**config.mk**
```make
export PLATFORM = asap7
export DESIGN_NAME = int_priority_controller_flat
export DESIGN_NICKNAME = d
export VERILOG_FILES = /design/src/rtl/int_priority_controller_pkg.sv /design/src/rtl/int_priority_controller_if.sv /design/src/rtl/int_prio_encoder.sv /design/src/rtl/int_priority_controller.sv /design/src/flat_wrapper.sv
export SDC_FILE = /design/constraint.sdc
export NUM_CORES = 1
export LEC_CHECK = 0
export BUFFER_PORTS_ARGS = -buffer_cell BUFx4_ASAP7_75t_R
export CORE_ASPECT_RATIO = 1.5
export CORE_MARGIN = 1.5
export CORE_UTILIZATION = 35
export CORNER = TC
export CTS_BUF_LIST = BUFx8_ASAP7_75t_R BUFx16f_ASAP7_75t_R
export CTS_CLUSTER_SIZE = 30
export DETAILED_ROUTE_END_ITERATION = 16
export PLACE_DENSITY_LB_ADDON = 0.25
export SETUP_SLACK_MARGIN = 20.0
export SKIP_CTS_REPAIR_TIMING = 1
export SKIP_LAST_GASP = 1
export SLEW_MARGIN = 20
export SYNTH_ARGS = -nofsm -noshare
export SYNTH_HDL_FRONTEND = slang
export SYNTH_SLANG_ARGS = --single-unit
```
**constraint.sdc**
```tcl
# times in ps, capacitances in fF
create_clock -name i_clk -period 210 [get_ports i_clk]
set_clock_uncertainty 10 [all_clocks]
set_input_delay 21 -clock i_clk [delete_from_list [all_inputs] [get_ports i_clk]]
set_output_delay 21 -clock i_clk [all_outputs]
set_load 0.5 [all_outputs]
```
**src/rtl/int_priority_controller_pkg.sv**
```systemverilog
// Shared definitions for the prioritising interrupt controller:
// FSM state encoding, default vector layout and an index-width helper.
package int_priority_controller_pkg;

  typedef enum logic [1:0] {
    IDLE = 2'd0,
    PEND = 2'd1,
    ACK  = 2'd2
  } ipc_state_e;

  localparam int unsigned NR_OF_SOURCES_DEFAULT = 3;
  localparam logic [31:0] VEC_BASE_DEFAULT      = 32'h0000_0100;
  localparam logic [31:0] VEC_STRIDE_DEFAULT    = 32'h0000_0010;

  // Width of a source index; never below one bit.
  function automatic int unsigned idx_width(input int unsigned n);
    return (n > 1) ? $clog2(n) : 1;
  endfunction

endpackage

```
**src/rtl/int_priority_controller_if.sv**
```systemverilog
// CPU / request-register side bus of the interrupt controller.
// master: drives requests, mask writes, IE, Accept, Eret (CPU side).
// slave : the controller; returns IRQ, Vector, ReqClr, InService, Mask.
interface int_priority_controller_if #(
  parameter int unsigned NrOfSources = 3
);
  logic [NrOfSources-1:0] int_req;
  logic                   mask_we;
  logic [NrOfSources-1:0] mask_d;
  logic                   ie;
  logic                   accept;
  logic                   eret;
  logic                   irq;
  logic [31:0]            vector;
  logic [NrOfSources-1:0] req_clr;
  logic [NrOfSources-1:0] in_service;
  logic [NrOfSources-1:0] mask;

  modport master (
    output int_req, mask_we, mask_d, ie, accept, eret,
    input  irq, vector, req_clr, in_service, mask
  );

  modport slave (
    input  int_req, mask_we, mask_d, ie, accept, eret,
    output irq, vector, req_clr, in_service, mask
  );
endinterface

```
**src/rtl/int_prio_encoder.sv**
```systemverilog
// Combinational lowest-index-first priority encoder.
// Ports: i_vec (request vector), o_idx_c (index of lowest set bit),
//        o_valid_c (any bit set).
module int_prio_encoder
  import int_priority_controller_pkg::*;
#(
  parameter  int unsigned Width = 3,
  localparam int unsigned IdxW  = idx_width(Width)
) (
  input  logic [Width-1:0] i_vec,
  output logic [IdxW-1:0]  o_idx_c,
  output logic             o_valid_c
);

  // Scan high to low so the lowest set index is the last one written.
  always_comb begin
    o_idx_c   = '0;
    o_valid_c = |i_vec;
    for (int i = int'(Width) - 1; i >= 0; i--) begin
      if (i_vec[i]) o_idx_c = IdxW'(i);
    end
  end

endmodule

```
**src/rtl/int_priority_controller.sv**
```systemverilog
// Prioritising interrupt controller. Samples the request registers, applies
// the software mask and the in-service level, raises a registered IRQ, and on
// CPU Accept returns the handler vector and pulses a clear to the winner.
// Ports: i_clk, i_rst_n (async active-low), io_bus (slave modport carrying
//        IntReq/MaskWe/MaskD/IE/Accept/Eret in, IRQ/Vector/ReqClr/InService/
//        Mask out).
// Build option: define INT_NESTING_EN to let higher-priority sources nest
// over lower levels already in service; otherwise one level at a time.
module int_priority_controller
  import int_priority_controller_pkg::*;
#(
  parameter int unsigned NrOfSources = NR_OF_SOURCES_DEFAULT,
  parameter logic [31:0] VecBase     = VEC_BASE_DEFAULT,
  parameter logic [31:0] VecStride   = VEC_STRIDE_DEFAULT
) (
  input logic                       i_clk,
  input logic                       i_rst_n,
  int_priority_controller_if.slave  io_bus
);

  localparam int unsigned N    = NrOfSources;
  localparam int unsigned IdxW = idx_width(N);
  localparam logic [N-1:0] ONE = N'(1);

  ipc_state_e       r_state;
  logic [IdxW-1:0]  r_cur_idx;
  logic             r_irq;
  logic [31:0]      r_vector;
  logic [N-1:0]     r_req_clr;
  logic [N-1:0]     r_isr;
  logic [N-1:0]     r_mask;

  logic [N-1:0]     w_above;
  logic [N-1:0]     w_cand;
  logic [IdxW-1:0]  w_win_idx;
  logic             w_win_valid;
  logic [IdxW-1:0]  w_isr_top_idx;
  logic             w_isr_valid;
  logic [N-1:0]     w_cur_oh;
  logic [N-1:0]     w_eret_clr;
  logic [N-1:0]     w_ack_set;
  logic [31:0]      w_vec_next;
  logic             w_cur_live;

  // Winner among eligible requests.
  int_prio_encoder #(.Width(N)) u_cand_enc (
    .i_vec     (w_cand),
    .o_idx_c   (w_win_idx),
    .o_valid_c (w_win_valid)
  );

  // Highest-priority level currently in service.
  int_prio_encoder #(.Width(N)) u_isr_enc (
    .i_vec     (r_isr),
    .o_idx_c   (w_isr_top_idx),
    .o_valid_c (w_isr_valid)
  );

  // Sources allowed to pre-empt the current service level.
`ifdef INT_NESTING_EN
  assign w_above = w_isr_valid ? ((ONE << w_isr_top_idx) - ONE) : '1;
`else
  assign w_above = w_isr_valid ? '0 : '1;
`endif

  assign w_cand     = io_bus.int_req & ~r_mask & w_above;
  assign w_cur_oh   = ONE << r_cur_idx;
  assign w_cur_live = |(w_cand & w_cur_oh);
  assign w_eret_clr = (io_bus.eret && w_isr_valid) ? (ONE << w_isr_top_idx) : '0;
  assign w_ack_set  = (r_state == ACK) ? w_cur_oh : '0;
  assign w_vec_next = VecBase + (32'(r_cur_idx) * VecStride);

  // Handshake FSM with registered outputs, ISR and mask.
  always_ff @(posedge i_clk or negedge i_rst_n) begin
    if (!i_rst_n) begin
      r_state   <= IDLE;
      r_cur_idx <= '0;
      r_irq     <= 1'b0;
      r_vector  <= VecBase;
      r_req_clr <= '0;
      r_isr     <= '0;
      r_mask    <= '1;
    end else begin
      r_req_clr <= '0;
      if (io_bus.mask_we) r_mask <= io_bus.mask_d;
      r_isr <= (r_isr & ~w_eret_clr) | w_ack_set;

      case (r_state)
        IDLE: begin
          if (io_bus.ie && w_win_valid) begin
            r_cur_idx <= w_win_idx;
            r_state   <= PEND;
            r_irq     <= 1'b1;
          end
        end
        PEND: begin
          // Losing eligibility withdraws the request; Eret blocks Accept.
          if (!io_bus.ie || !w_cur_live) begin
            r_state <= IDLE;
            r_irq   <= 1'b0;
          end else if (io_bus.accept && !io_bus.eret) begin
            r_state <= ACK;
            r_irq   <= 1'b0;
          end
        end
        ACK: begin
          r_req_clr <= w_cur_oh;
          r_vector  <= w_vec_next;
          r_state   <= IDLE;
        end
        default: begin
          r_state <= IDLE;
          r_irq   <= 1'b0;
        end
      endcase
    end
  end

  assign io_bus.irq        = r_irq;
  assign io_bus.vector     = r_vector;
  assign io_bus.req_clr    = r_req_clr;
  assign io_bus.in_service = r_isr;
  assign io_bus.mask       = r_mask;

endmodule

```
**src/flat_wrapper.sv**
```systemverilog
// flat-port wrapper written by rule: the top's interface ports become plain ports
module int_priority_controller_flat import int_priority_controller_pkg::*;
#(
  parameter int unsigned NrOfSources = NR_OF_SOURCES_DEFAULT,
  parameter logic [31:0] VecBase     = VEC_BASE_DEFAULT,
  parameter logic [31:0] VecStride   = VEC_STRIDE_DEFAULT
)
  (i_clk, i_rst_n, io_bus_int_req, io_bus_mask_we, io_bus_mask_d, io_bus_ie, io_bus_accept, io_bus_eret, io_bus_irq, io_bus_vector, io_bus_req_clr, io_bus_in_service, io_bus_mask);
  int_priority_controller_if #(.NrOfSources(NrOfSources)) io_bus_i ();
  input logic i_clk;
  input logic i_rst_n;
  input wire logic [$bits(io_bus_i.int_req)-1:0] io_bus_int_req;
  input wire logic [$bits(io_bus_i.mask_we)-1:0] io_bus_mask_we;
  input wire logic [$bits(io_bus_i.mask_d)-1:0] io_bus_mask_d;
  input wire logic [$bits(io_bus_i.ie)-1:0] io_bus_ie;
  input wire logic [$bits(io_bus_i.accept)-1:0] io_bus_accept;
  input wire logic [$bits(io_bus_i.eret)-1:0] io_bus_eret;
  output wire logic [$bits(io_bus_i.irq)-1:0] io_bus_irq;
  output wire logic [$bits(io_bus_i.vector)-1:0] io_bus_vector;
  output wire logic [$bits(io_bus_i.req_clr)-1:0] io_bus_req_clr;
  output wire logic [$bits(io_bus_i.in_service)-1:0] io_bus_in_service;
  output wire logic [$bits(io_bus_i.mask)-1:0] io_bus_mask;
  assign io_bus_i.int_req = io_bus_int_req;
  assign io_bus_i.mask_we = io_bus_mask_we;
  assign io_bus_i.mask_d = io_bus_mask_d;
  assign io_bus_i.ie = io_bus_ie;
  assign io_bus_i.accept = io_bus_accept;
  assign io_bus_i.eret = io_bus_eret;
  assign io_bus_irq = io_bus_i.irq;
  assign io_bus_vector = io_bus_i.vector;
  assign io_bus_req_clr = io_bus_i.req_clr;
  assign io_bus_in_service = io_bus_i.in_service;
  assign io_bus_mask = io_bus_i.mask;
  int_priority_controller #(.NrOfSources(NrOfSources), .VecBase(VecBase), .VecStride(VecStride)) u_core (.i_clk(i_clk), .i_rst_n(i_rst_n), .io_bus(io_bus_i));
endmodule
```
==> results.tsv <==
stage	metric	value	unit
status	status	finished with violations	
status	failing checks	negative setup slack	
place	port bufs	23	
min_path	hold crit path type	input port to flop	
final_layout	Final Util	53.6	%
setup_path	Setup CP Type	flop to flop	
pwr	Pint	0.181	mW
yosys	#FFs+latches synth	16	
routing	total number of vias	1010	
cts	clock tree buffer depth	2	
place	Post-DP HPWL	265	um
cts	CTS tree	done	
sta	final hold slack	0.701	ps
die	chip height	10.7	um
setup_path	crit start category	flop	
place	dpl ws	-17.3	ps
routing	detailed router's first-iteration violation count	8	
routing	Detailed Routing Iterations Pass 1	4	
final_layout	layout cell share with drive strength beyond 1	39.3	%
yosys	cells after synthesis	110	
sta	setup ws final	-14.9	ps
pwr	Static Leak	14.9	nW
sta	highest clock rate	4.45	GHz
die	DIE AREA	86.4	sq um
pwr	PD cells	12800	nW/um^2
place	GPL Wtd Cong	0.509	
die	Die Wd	8.11	um
sta	Pins Over Slew Limit	0	
cts	Clk Latency, worst-skew pair	43	ps
setup_path	CP delay by family, top	simple AND/OR/NAND/NOR gates	
setup_path	critical path's slowest cell	DFFASRHQNx1	
yosys	Synth warnings	1	
grt	GRT Util Overall	4.29	%
grt	number of global-route vias before repair	1021	
routing	vias per inst	4.55	
yosys	sequential share of the synthesized area	44.3	%
yosys	mapped cell area	13.7	sq um
yosys	syn avg cell area	0.124	sq um
setup_path	Cell Chain, Critical Path	AND5x2 -> AND3x1 -> OR2x2 -> AND4x2	
sta	# setup viols final	3	
cts	cts bufs inserted	3	
final_layout	n_diodes	0	
die	Initial Utilization	37.0	%
pwr	share of total power in combinational logic	33.8	%
cts	Reg clk slew, reported paths	13	ps
sta	Worst Tran Pin Value	72.9	ps
setup_path	Setup crit end kind	flop	
setup_path	Largest stage delay, worst path	70	ps
pwr	Sequential Power Share	35.9	%
pwr	Clock power frac	30.3	%
final_layout	most common cell after layout, fill and taps aside	TIELOx1	
pwr	switch share	29.0	%
pwr	maximum vdd drop	4610	uV
routing	routed len/inst	1.37	um
final_layout	post-layout net count	182	
final_layout	highest-count cells in the layout ignoring fill and taps	TIELOx1, BUFx4, TIEHIx1, DFFASRHQNx1, BUFx3	
yosys	Yosys cell types	22	
setup_path	CP required	226	ps
job	# Max-Cap Violations	0	
grt	first-pass GRT wire length	461	um
final_layout	synthesis-to-layout area growth	44.9	%
grt	total gr overflow	0	
setup_path	Crit Path Max Fanout	4	
sta	Hold Vio Cnt, Final	0	
sta	unrepaired setup endpoints after global routing	yes	
sta	Rel. slew slack	77.2	%
sta	Period minus WS final	225	ps
pwr	switching power	0.0737	mW
setup_path	crit path buf inv count	0	
routing	DRC viols	0	
die	row count	27	
grt	largest net degree at the start of global routing	17	
cts	CTS Root Cell	BUFx8	
sta	period utilisation layout	107	%
die	Core Area	37.0	sq um
routing	final WL	304	um
die	I/O pins	54	
cts	Sink Count	16	
setup_path	WP data arrival	241	ps
routing	Routed Antenna Nets	0	
cts	htree depth	1	
[layout make-up]
cell class              instances  area (sq um)
fillers                       219          17.2
flip-flops and latches         16          6.07
multi-input cells              42          4.68
repair buffers                 42          4.07
tie cells                      46          2.01
well taps                      54          1.57
inverters                      19         0.919
clock buffers                   3         0.525
[power groups by stage]
stage	Sequential (mW)	Clock [mW]	Combinational, mW
finish	0.0912	0.0770	0.0860
global route	0.0925	0.0807	0.0921
CTS	0.0916	0.0777	0.0792
detailed placement	0.0930	0	0.0790
global placement	0.0928	0	0.0779
floorplan	0.0915	0	0.0509
[kinds of logic after synthesis]
logic type,synth area share (%)
other,0.639
AND/OR/NAND/NOR,18.1
flip-flops,44.3
AO/OA/AOI/OAI,14.4
buffers and inverters,22.6
[cells in the mapped netlist, drive strengths merged]
master	instances	area share, %
TIEHI	1	0.32
AND3	4	2.6
OR3	1	0.64
OA211	1	0.85
AND5	2	4.3
DFFASRHQN	16	44
OA21	4	3.0
INV	19	6.1
OAI21	1	0.85
AO221	1	1.2
AO21	9	5.8
AND4	3	2.3
BUF	31	17
AND2	5	3.2
OR2	1	0.64
NOR2	4	2.6
AOI21	1	0.85
AO32	1	0.85
TIELO	1	0.32
AOI22	1	1.1
NAND2	3	1.9
[through the flow]
step	setup TNS, ps	total power, mW	std cells	instance area [sq um]
after CTS	-40.0	0.249	212	18.6
after global placement	-28.4	0.171	209	18.1
after floorplan	-37.3	0.142	154	15.6
after detailed placement	-36.0	0.172	209	18.1
after global routing	-46.1	0.265	222	19.8
final	-33.2	0.254	222	19.8
[worst reg2reg max path: cells and delay by family, from the launching register on]
kind,cells,stage delay (ps)
DFF,1,70
and+or+nand+nor,4,128
[sequential cells by signal, indices dropped and copies added, names as in the netlist]
| name | cells |
|---|---|
| u_core.io_bus.in_service | 3 |
| u_core.io_bus.irq | 1 |
| u_core.io_bus.mask | 3 |
| u_core.io_bus.req_clr | 3 |
| u_core.io_bus.vector | 2 |
| u_core.r_cur_idx | 2 |
| u_core.r_state | 2 |
[final timing paths]
| path | from | to | slack, ps | depth (start not counted) |
|---|---|---|---|---|
| min in group asynchronous | i_rst_n | u_core.io_bus.in_service[1] | 13 | 3 |
| worst min-delay path | io_bus_mask_we | u_core.io_bus.mask[1] | 0.7 | 2 |
| worst min register to register | u_core.io_bus.vector[5] | u_core.io_bus.vector[5] | 48 | 1 |
| worst max register to register | u_core.io_bus.in_service[2] | u_core.r_state[1] | -15 | 4 |
| worst max-delay path | u_core.io_bus.in_service[2] | u_core.r_state[1] | -15 | 4 |
| max in group asynchronous | i_rst_n | u_core.io_bus.mask[0] | 138 | 3 |
[routing by layer]
| metal | GRT usage [%] | routed length (um) | up-vias |
|---|---|---|---|
| M3 | 10.1 | 172 | 70 |
| M1 | - | - | 390 |
| M4 | 2.61 | 28 | 42 |
| M6 | 0 | 0 | 0 |
| M5 | 2.16 | 26 | 0 |
| M2 | 5.84 | 77 | 508 |
| M7 | 0 | 0 | - |
(Power assumes the default switching activity.)
